## src/rtl/sort_ingress_if.sv

```systemverilog
`default_nettype none
// +-----------------------------------------------------------------------+
// | Module   : sort_ingress_if                                            |
// | Brief    : Per-port push bus and sorter-facing record bus.            |
// | Revision : 1.0                                                        |
// +-----------------------------------------------------------------------+
`ifndef PORT_NUB_TOTAL
`define PORT_NUB_TOTAL 4
`endif
`ifndef DATA_WIDTH
`define DATA_WIDTH 8
`endif

interface sort_ingress_if #(
  parameter int PORT_NUB   = 4,
  parameter int PID_W      = 2,
  parameter int DATA_WIDTH = 8,
  parameter int LVL_W      = 3
);
  localparam int REC_W = 1 + 2*PID_W + DATA_WIDTH;

  logic [PORT_NUB-1:0]            in_valid;
  logic [PORT_NUB-1:0]            in_ready;
  logic [PORT_NUB*PID_W-1:0]      in_dst;
  logic [PORT_NUB*DATA_WIDTH-1:0] in_data;
  logic                           issue_en;
  logic [PORT_NUB*REC_W-1:0]      port_out;
  logic [PORT_NUB*LVL_W-1:0]      fifo_level;

  modport master (
    output in_valid, in_dst, in_data, issue_en,
    input  in_ready, port_out, fifo_level
  );

  modport slave (
    input  in_valid, in_dst, in_data, issue_en,
    output in_ready, port_out, fifo_level
  );
endinterface
`default_nettype wire

```

## src/rtl/sort_ingress.sv

```systemverilog
`default_nettype none
// +-----------------------------------------------------------------------+
// | Module   : sort_ingress                                               |
// | Brief    : Per-port request FIFOs and collision-free record issue     |
// |            feeding the odd-even merge sort network.                   |
// | Revision : 1.0                                                        |
// +-----------------------------------------------------------------------+
`ifndef PORT_NUB_TOTAL
`define PORT_NUB_TOTAL 4
`endif
`ifndef DATA_WIDTH
`define DATA_WIDTH 8
`endif

module sort_ingress #(
  parameter int PORT_NUB   = 4,
  parameter int DATA_WIDTH = `DATA_WIDTH,
  parameter int FIFO_DEPTH = 4,
  parameter int PORT_BASE  = 0
) (
  input wire            clk,
  input wire            rst,
  sort_ingress_if.slave bus
);

  localparam int PID_W  = $clog2(`PORT_NUB_TOTAL);
  localparam int REC_W  = 1 + 2*PID_W + DATA_WIDTH;
  localparam int LVL_W  = $clog2(FIFO_DEPTH+1);
  localparam int PTR_W  = $clog2(FIFO_DEPTH);
  localparam int PORT_W = $clog2(PORT_NUB);
  localparam int ENT_W  = PID_W + DATA_WIDTH;
  localparam int NDST   = 1 << PID_W;

  logic [PORT_NUB-1:0]                 ready;
  logic [PORT_NUB-1:0]                 nonempty;
  logic [PORT_NUB-1:0]                 grant;
  logic [PORT_NUB-1:0][PID_W-1:0]      head_dst;
  logic [PORT_NUB-1:0][DATA_WIDTH-1:0] head_data;
  logic [PORT_NUB-1:0][LVL_W-1:0]      level_w;

  logic [PORT_NUB-1:0][REC_W-1:0]      port_out_q, port_out_d;
  logic [PORT_W-1:0]                   rr_ptr_q, rr_ptr_d;

  logic [NDST-1:0]                     dst_taken;
  logic [PORT_W-1:0]                   idx;

  for (genvar k = 0; k < PORT_NUB; k++) begin : g_port
    logic [ENT_W-1:0] mem_q [FIFO_DEPTH];
    logic [PTR_W-1:0] wr_ptr_q, wr_ptr_d;
    logic [PTR_W-1:0] rd_ptr_q, rd_ptr_d;
    logic [LVL_W-1:0] level_q, level_d;
    logic             push;
    logic             pop;
    logic [ENT_W-1:0] head;

    // Ready looks only at the registered level, so a full FIFO refuses
    // input even in a cycle where it is being popped.
    assign ready[k]     = !rst && (level_q != LVL_W'(FIFO_DEPTH));
    assign push         = bus.in_valid[k] && ready[k];
    assign pop          = grant[k];
    assign head         = mem_q[rd_ptr_q];
    assign head_dst[k]  = head[ENT_W-1 -: PID_W];
    assign head_data[k] = head[DATA_WIDTH-1:0];
    assign nonempty[k]  = (level_q != '0);
    assign level_w[k]   = level_q;

    always_comb begin
      wr_ptr_d = wr_ptr_q;
      rd_ptr_d = rd_ptr_q;
      level_d  = level_q;
      if (push) wr_ptr_d = wr_ptr_q + PTR_W'(1);
      if (pop)  rd_ptr_d = rd_ptr_q + PTR_W'(1);
      if (push && !pop)      level_d = level_q + LVL_W'(1);
      else if (pop && !push) level_d = level_q - LVL_W'(1);
    end

    always_ff @(posedge clk or posedge rst) begin
      if (rst) begin
        wr_ptr_q <= '0;
        rd_ptr_q <= '0;
        level_q  <= '0;
      end else begin
        wr_ptr_q <= wr_ptr_d;
        rd_ptr_q <= rd_ptr_d;
        level_q  <= level_d;
      end
    end

    // Storage is not reset; stale entries are unreachable once level is 0.
    always_ff @(posedge clk) begin
      if (push) begin
        mem_q[wr_ptr_q] <= {bus.in_dst[k*PID_W +: PID_W],
                            bus.in_data[k*DATA_WIDTH +: DATA_WIDTH]};
      end
    end
  end

  always_comb begin
    dst_taken  = '0;
    grant      = '0;
    idx        = '0;
    port_out_d = '0;
    // Scan from rr_ptr; the first port to claim a destination keeps it.
    for (int i = 0; i < PORT_NUB; i++) begin
      idx = rr_ptr_q + PORT_W'(i);
      if (bus.issue_en && nonempty[idx] && !dst_taken[head_dst[idx]]) begin
        grant[idx]               = 1'b1;
        dst_taken[head_dst[idx]] = 1'b1;
      end
    end
    for (int k = 0; k < PORT_NUB; k++) begin
      if (grant[k]) begin
        port_out_d[k] = {1'b1, head_dst[k], PID_W'(PORT_BASE + k), head_data[k]};
      end
    end
    rr_ptr_d = (|grant) ? rr_ptr_q + PORT_W'(1) : rr_ptr_q;
  end

  always_ff @(posedge clk or posedge rst) begin
    if (rst) begin
      port_out_q <= '0;
      rr_ptr_q   <= '0;
    end else begin
      port_out_q <= port_out_d;
      rr_ptr_q   <= rr_ptr_d;
    end
  end

  assign bus.in_ready   = ready;
  assign bus.port_out   = port_out_q;
  assign bus.fifo_level = level_w;

endmodule
`default_nettype wire

```

## src/flat_wrapper.sv

```systemverilog
// flat-port wrapper written by rule: the top's interface ports become plain ports
module sort_ingress_flat 
#(
  parameter int PORT_NUB   = 4,
  parameter int DATA_WIDTH = `DATA_WIDTH,
  parameter int FIFO_DEPTH = 4,
  parameter int PORT_BASE  = 0
)
  (clk, rst, bus_in_valid, bus_in_dst, bus_in_data, bus_issue_en, bus_in_ready, bus_port_out, bus_fifo_level);
  sort_ingress_if #(.PORT_NUB(PORT_NUB), .PID_W(2), .DATA_WIDTH(DATA_WIDTH), .LVL_W(3)) bus_i ();
  input wire clk;
  input wire rst;
  input wire logic [$bits(bus_i.in_valid)-1:0] bus_in_valid;
  input wire logic [$bits(bus_i.in_dst)-1:0] bus_in_dst;
  input wire logic [$bits(bus_i.in_data)-1:0] bus_in_data;
  input wire logic [$bits(bus_i.issue_en)-1:0] bus_issue_en;
  output wire logic [$bits(bus_i.in_ready)-1:0] bus_in_ready;
  output wire logic [$bits(bus_i.port_out)-1:0] bus_port_out;
  output wire logic [$bits(bus_i.fifo_level)-1:0] bus_fifo_level;
  assign bus_i.in_valid = bus_in_valid;
  assign bus_i.in_dst = bus_in_dst;
  assign bus_i.in_data = bus_in_data;
  assign bus_i.issue_en = bus_issue_en;
  assign bus_in_ready = bus_i.in_ready;
  assign bus_port_out = bus_i.port_out;
  assign bus_fifo_level = bus_i.fifo_level;
  sort_ingress #(.PORT_NUB(PORT_NUB), .DATA_WIDTH(DATA_WIDTH), .FIFO_DEPTH(FIFO_DEPTH), .PORT_BASE(PORT_BASE)) u_core (.clk(clk), .rst(rst), .bus(bus_i));
endmodule
```

## config.mk

```make
export PLATFORM = asap7
export DESIGN_NAME = sort_ingress_flat
export DESIGN_NICKNAME = d
export VERILOG_FILES = /design/src/rtl/sort_ingress_if.sv /design/src/rtl/sort_ingress.sv /design/src/flat_wrapper.sv
export SDC_FILE = /design/constraint.sdc
export NUM_CORES = 1
export LEC_CHECK = 0
export BUFFER_PORTS_ARGS = -buffer_cell BUFx2_ASAP7_75t_R
export CAP_MARGIN = 20
export CORE_ASPECT_RATIO = 1.5
export CORE_MARGIN = 0.5
export CORE_UTILIZATION = 60
export CORNER = WC
export DETAILED_ROUTE_END_ITERATION = 10
export PLACE_DENSITY_LB_ADDON = 0.12
export SLEW_MARGIN = 20
export SYNTH_ARGS = -nofsm -noshare
export SYNTH_HDL_FRONTEND = slang
export SYNTH_SLANG_ARGS = --single-unit
```

## constraint.sdc

```tcl
# times in ps, capacitances in fF
create_clock -name clk -period 1053 [get_ports clk]
set_input_delay 210.6 -clock clk [delete_from_list [all_inputs] [get_ports clk]]
set_output_delay 210.6 -clock clk [all_outputs]
set_load 0.5 [all_outputs]
```

# --- Yosys cells after proc, flatten, opt, wreduce, memory -nomap -nowiden ---
# Memories as Yosys holds them, arrays and structs flattened.
# Index checks and enable logic that the tools add are counted.
op_classes:
  add_sub_neg: 19
  magnitude_cmp: 15
  n_eq_ne: 4
  mux: 65
  bitwise_logic: 5
  n_reduce_logical: 53
ops:
  columns: ["op", "n"]
  rows:
  - ["2-to-1 mux 13 bit", 4]
  - ["logical AND 1 bit", 31]
  - ["2-to-1 mux 4 bit", 7]
  - ["less-than comparator 2 x 3 -> 1 bit (second input constant)", 8]
  - ["2-to-1 mux 3 bit", 8]
  - ["2-to-1 mux 1 bit", 23]
  - ["bitwise OR 4 bit", 5]
  - ["adder 2 x 1 -> 2 bit (second input constant)", 9]
  - ["binary-select mux 1 bit (select 2 bit)", 8]
  - ["binary-select mux 2 bit (select 2 bit)", 4]
  - ["demux 1 bit (select 2 bit)", 7]
  - ["greater-or-equal comparator 2 x 1 -> 1 bit (second input constant)", 7]
  - ["zero test 1 bit", 13]
  - ["adder 3 x 1 -> 3 bit (second input constant)", 4]
  - ["inequality test 3 bit (second input constant)", 4]
  - ["nonzero test 3 bit", 4]
  - ["subtractor 3 x 1 -> 3 bit (second input constant)", 4]
  - ["2-to-1 mux 2 bit", 4]
  - ["nonzero test 2 bit", 4]
  - ["adder 2 bit (second input constant)", 2]
  - ["OR reduction 4 bit", 1]
totals:
  register_bits: 82
  mem_bits_rw: 160
  inputBits: 47
  out_inout_bits: 68
  elab_cells: 182
  mem_count: 4
mem_list:
  columns: ["memory", "depth", "width", "rd", "rd_ports_with_merged_regs", "wr", "line_no", "source"]
  rows:
  - ["u_core.g_port[0].mem_q", 4, 10, 1, 0, 1, "sort_ingress.sv:48", "logic [ENT_W-1:0] mem_q [FIFO_DEPTH];"]
  - ["u_core.g_port[1].mem_q", 4, 10, 1, 0, 1, "sort_ingress.sv:48", null]
  - ["u_core.g_port[2].mem_q", 4, 10, 1, 0, 1, "sort_ingress.sv:48", null]
  - ["u_core.g_port[3].mem_q", 4, 10, 1, 0, 1, "sort_ingress.sv:48", null]

# --- Longest topological paths before layout ---
# An unclocked memory read counts as a cell.
depth:
  ltp_word: 26
  depth_mapped: 16

# --- Worst setup path after synthesis ---
# Ideal clock, no wire load.
synth_path:
  path_type: "input port to flip-flop"
  start: "in rst"
  end: "reg u_core.g_port[0].level_q[1]"
  setup_time_ps: 36.0
  arrival_ps: 897.8
  required_time_ps: 1017.0
  path_slack_ps: 119.3
  cell_stages: 8
  path_buffers: 1
  cell_sequence: "INVx1 OA21x2 BUFx2 AND2x2 OR3x1 AO21x1 OA211x2 AND4x2"
synth_via:
  elab_chain_len: 6
synth_lines:
  columns: ["element", "line_no", "source"]
  rows:
  - ["start: declaration", "flat_wrapper.sv:12", "input wire rst;"]
  - ["zero test 1 bit (no line) *", null, null]
  - ["logical AND 1 bit *", "sort_ingress.sv:58", "assign ready[k] = !rst && (level_q != LVL_W'(FIFO_DEPTH));"]
  - ["net bus_in_ready[0]", "flat_wrapper.sv:17", "output wire logic [$bits(bus_i.in_ready)-1:0] bus_in_ready;"]
  - ["logical AND 1 bit *", "sort_ingress.sv:59", "assign push = bus.in_valid[k] && ready[k];"]
  - ["zero test 1 bit", "sort_ingress.sv:74", "else if (pop && !push) level_d = level_q - LVL_W'(1);"]
  - ["logical AND 1 bit", "sort_ingress.sv:74", null]
  - ["nonzero test 2 bit (no line)", null, null]
  - ["end signal: assignment", "sort_ingress.sv:85", "level_q <= level_d;"]
  - ["end: declaration", "sort_ingress.sv:51", "logic [LVL_W-1:0] level_q, level_d;"]
# Mark *: on every way through the listed nets, which the timed path passes. The rest lies on a longest branch.
# A chain may end at the register's enable or synchronous reset.

# --- Worst setup path in the final report ---
layout_path:
  start: "reg u_core.rr_ptr_q[0]"
  end: "reg u_core.g_port[0].level_q[1]"
layout_via:
  elab_chain_len: 25
layout_lines:
  columns: ["element", "line_no", "source"]
  rows:
  - ["start: declaration", "sort_ingress.sv:42", "logic [PORT_W-1:0] rr_ptr_q, rr_ptr_d;"]
  - ["start signal: assignment", "sort_ingress.sv:125", "rr_ptr_q <= rr_ptr_d;"]
  - ["binary-select mux 2 bit (select 2 bit)", "sort_ingress.sv:106, sort_ingress.sv:108", null]
  - ["2-to-1 mux 2 bit (not written as such)", "sort_ingress.sv:106, sort_ingress.sv:108", null]
  - ["less-than comparator 2 x 3 -> 1 bit (not written as such) (tied with other cells)", "sort_ingress.sv:108", "dst_taken[head_dst[idx]] = 1'b1;"]
  - ["logical AND 1 bit (not written as such) or 2-to-1 mux 1 bit (tied branches)", "sort_ingress.sv:108, sort_ingress.sv:106", null]
  - ["2-to-1 mux 1 bit (not written as such) or zero test 1 bit (tied branches)", "sort_ingress.sv:108, sort_ingress.sv:106", null]
  - ["demux 1 bit (select 2 bit) or logical AND 1 bit (tied branches)", "sort_ingress.sv:108, sort_ingress.sv:106", null]
  - ["2-to-1 mux 4 bit", "sort_ingress.sv:106", "if (bus.issue_en && nonempty[idx] && !dst_taken[head_dst[idx]]) begin"]
  - ["binary-select mux 1 bit (select 2 bit)", "sort_ingress.sv:106", null]
  - ["(+9 left out)", null, null]
  - ["binary-select mux 1 bit (select 2 bit)", "sort_ingress.sv:106", null]
  - ["2-to-1 mux 1 bit (not written as such)", "sort_ingress.sv:106", null]
  - ["zero test 1 bit", "sort_ingress.sv:106", null]
  - ["logical AND 1 bit", "sort_ingress.sv:106", null]
  - ["2-to-1 mux 4 bit *", "sort_ingress.sv:106", null]
  - ["zero test 1 bit", "sort_ingress.sv:73", "if (push && !pop) level_d = level_q + LVL_W'(1);"]
  - ["logical AND 1 bit", "sort_ingress.sv:73", null]
  - ["2-to-1 mux 3 bit or nonzero test 2 bit (tied branches)", null, null]
# Mark *: on every way between the ends. The rest lies on a longest branch, timed or not. The select of a mux whose other input is x is not followed.

==> flow_metrics.env <==
export IMPL_path_buf_inv=1
export IMPL_nNetsFinal=1475
export IMPL_cp_cell_sequence="BUFx5 -> NAND2x2 -> OA33x2 -> AND3x1 -> OR2x2 -> AO32x2 -> AO21x1 -> AND4x1 -> AO211x2 -> AO31x2 -> OA21x2 -> AND4x2"
export IMPL_synth_area_leaders="DFFHQNx1 28%, DFFASRHQNx1 17%, AO21x1 9.5%"
export IMPL_ant_nets=0
export IMPL_hold_buffers=0
export IMPL_cpPeakStageDelay_ps=136
export IMPL_grt_max_degree=45
export IMPL_most_common_layout_cells="182 x AO21x1, 170 x NOR2x1, 160 x DFFHQNx1, 158 x INVx1, 141 x BUFx2"
export IMPL_area_growth_pct=10.14
export IMPL_rows=75
export IMPL_cp_top_family="compound AO/OA/AOI/OAI gates"
export IMPL_multi_input_area_um2=78.63
export IMPL_synth_cell_types=46
export IMPL_place_gp_congestion=0.6173
export IMPL_peakVddDrop_mv=2.116
export IMPL_io_pin_count=115
export IMPL_overflow=0
export IMPL_wl_mm=2.908
export IMPL_fin_crit_sh=0.8934
export IMPL_power_density_nw_per_um2=7040
export IMPL_dieWidth_um=14.65
export IMPL_layout_commonest_cell="AO21x1"
export IMPL_hp_class="flop to flop"
export IMPL_start_kind="flop"
export IMPL_drive_gt1_frac=0.2854
export IMPL_crit_type="flop to flop"
export IMPL_p_sw_frac=0.3620
export IMPL_slew_viol_final=0
export IMPL_switching_power_mw=0.4707
export IMPL_max_cap_violations=0
export IMPL_grt_busiest_layer="M3"
export IMPL_dieArea_um2=314.6
export IMPL_seq_power_share=0.357
export IMPL_avgSynthCellArea_um2=0.1319
export IMPL_timing_final_ws_setup_ps=112.2
export IMPL_crit_fanout=18
export IMPL_finClkSkew_ps=11.56
export IMPL_clkTransAtPathRegs_ps=24
export IMPL_yosys_warnings=1
export IMPL_cts_tree="built"
export IMPL_clockBufferDepth=3
export IMPL_cts_made_buffers=27
export IMPL_via_per_inst=6.841
export IMPL_slowest_stage="DFFASRHQNx1"
export IMPL_syn_inst=1271
export IMPL_yosys_area_top_type="DFFHQNx1"
export IMPL_outcome="completed"
export IMPL_fillers=1557
export IMPL_die_y_um=21.48
export IMPL_fin_util=0.6703
export IMPL_syn_cell_area_um2=167.7
export IMPL_endpoint_kind="flop"
export IMPL_start_util=0.6086
export IMPL_p_clk_frac=0.119
export IMPL_required_ps=1165
export IMPL_cts_setup_buffers=0
export IMPL_crit_arrival_ps=1053
export IMPL_p_int_mw=0.8277
export IMPL_drc=0
export IMPL_clock_sinks=234
export IMPL_ctsResizeCount=0
export IMPL_cts_root_buf="BUFx4"
export IMPL_ys_seq_area_frac=0.4455
export IMPL_yosysTopAreaCellShare=0.2782
export IMPL_first_global_vias=10000
export IMPL_clock_fmax_ghz=1.063
export IMPL_regArea_um2=74.71
export IMPL_use_m3=0.2512
export IMPL_avgRoutedWirePerCell_um=1.821
export IMPL_m2_usage=0.2465
export IMPL_drtIter0Drc=217
export IMPL_combPwrFrac=0.524
export IMPL_rsz0062_at_grt="no"
export IMPL_h_tree_depth=1
export IMPL_ys_ff_latch=234
export IMPL_io_buffers=110
export IMPL_worst_slew_pin_slew_ps=214.6
export IMPL_fin_setup_tns_ps=0
export IMPL_num_vias=10930
export IMPL_grt_pass1_wl_mm=4.704
export IMPL_preCtsSetupSlack_ps=127.5
export IMPL_place_hpwl_mm=2.017
export IMPL_hold_viol_final=0
export IMPL_num_antenna_cells=0
export IMPL_period_needed_ps=940.8
export IMPL_relSlewSlack=0.3295
export IMPL_firstDrtPassIters=4
export IMPL_p_leak_nw=1856
export IMPL_track_usage=0.1138
export IMPL_finalSetupViolCount=0
export IMPL_clock_latency_ps=145
export IMPL_core_area_um2=275.6
export IMPL_gr_usage_m4=0.01935
kinds of logic after synthesis:
logic type,Yosys count,synth area share
other cells,2,0.0005216
flops,234,0.4455
compound gates,375,0.2313
xor+xnor,30,0.02913
simple gates,390,0.2085
buf+inv,240,0.08512
worst reg2reg max path, stage delays in order, from the launching register on:
cell and delay (ps):
DFFASRHQNx1 136, BUFx5 74, NAND2x2 43, OA33x2 59, AND3x1 64, OR2x2 46
AO32x2 67, AO21x1 43, AND4x1 93, AO211x2 94, AO31x2 89, OA21x2 56
AND4x2 46
area by class of cell:
class / count / share of cell area
Tap cell: 150 / 0.02368
Inverter: 159 / 0.03789
Multi-Input combinational cell: 795 / 0.4257
Sequential cell: 234 / 0.4045
Tie cell: 78 / 0.01847
Timing Repair Buffer: 133 / 0.05470
Clock inverter: 2 / 0.001026
Clock buffer: 46 / 0.03402
sequential cells by signal, summed over array words and instances, names as in the netlist:
signal,cells
u_core.g_port.mem_q,160
u_core.bus.port_out,44
u_core.g_port.level_q,12
u_core.g_port.rd_ptr_q,8
u_core.g_port.wr_ptr_q,8
u_core.rr_ptr_q,2
final timing paths:
path	to	depth (start not counted)	start	slack [ps]
max in group asynchronous	u_core.g_port[1].wr_ptr_q[1]	5	rst	718
worst min-delay path	u_core.g_port[1].level_q[2]	1	u_core.g_port[1].level_q[2]	93
worst max-delay path	u_core.g_port[0].level_q[1]	12	u_core.rr_ptr_q[0]	112
worst min register to register	u_core.g_port[1].level_q[2]	1	u_core.g_port[1].level_q[2]	93
min in group asynchronous	u_core.g_port[3].level_q[2]	2	rst	108
worst max register to register	u_core.g_port[0].level_q[1]	12	u_core.rr_ptr_q[0]	112
routing by layer:
| metal | vias to the layer above | wire [µm] |
|---|---|---|
| M7 | - | 0 |
| M3 | 558 | 1525 |
| M5 | 0 | 130 |
| M2 | 5837 | 1035 |
| M6 | 0 | 0 |
| M1 | 4413 | - |
| M4 | 117 | 217 |
synth_stat cells, drive strengths merged:
library cell  count
OR4               4
OA21             53
AO211             2
AO22              6
AO31              3
AND3             29
NAND3             2
AOI211            2
DFFHQN          160
AOI21            13
AND4             12
NAND2           101
AOI221            1
OA211            88
AO32              1
OA33              5
TIELO             1
INV             159
AND2             27
AOI22             1
OR2              13
XNOR2            30
AO221             1
DFFASRHQN        74
NOR2            171
TIEHI             1
OR3              27
AND5              2
OAI21            15
NOR3              2
AO21            184
BUF              81
power by group through the flow:
stage | combinational, mW | clock, mW | sequential (mW)
after CTS | 0.680 | 0.157 | 0.465
after floorplan | 0.636 | 0 | 0.455
final | 0.682 | 0.155 | 0.464
after global routing | 0.715 | 0.163 | 0.471
after global placement | 0.673 | 0 | 0.470
after detailed placement | 0.677 | 0 | 0.470
metrics by stage:
stage / area (µm²) / hold WS [ps] / std cells / power (mW)
5_1_grt: 184.7 / 91.72 / 1597 / 1.349
6_report: 184.7 / 93.14 / 1597 / 1.300
2_1_floorplan: 171.0 / 86.76 / 1347 / 1.091
3_5_place_dp: 177.7 / 92.07 / 1547 / 1.148
3_3_place_gp: 177.7 / 91.84 / 1547 / 1.143
4_1_cts: 184.2 / 92.79 / 1595 / 1.301
(Power assumes the default switching activity.)
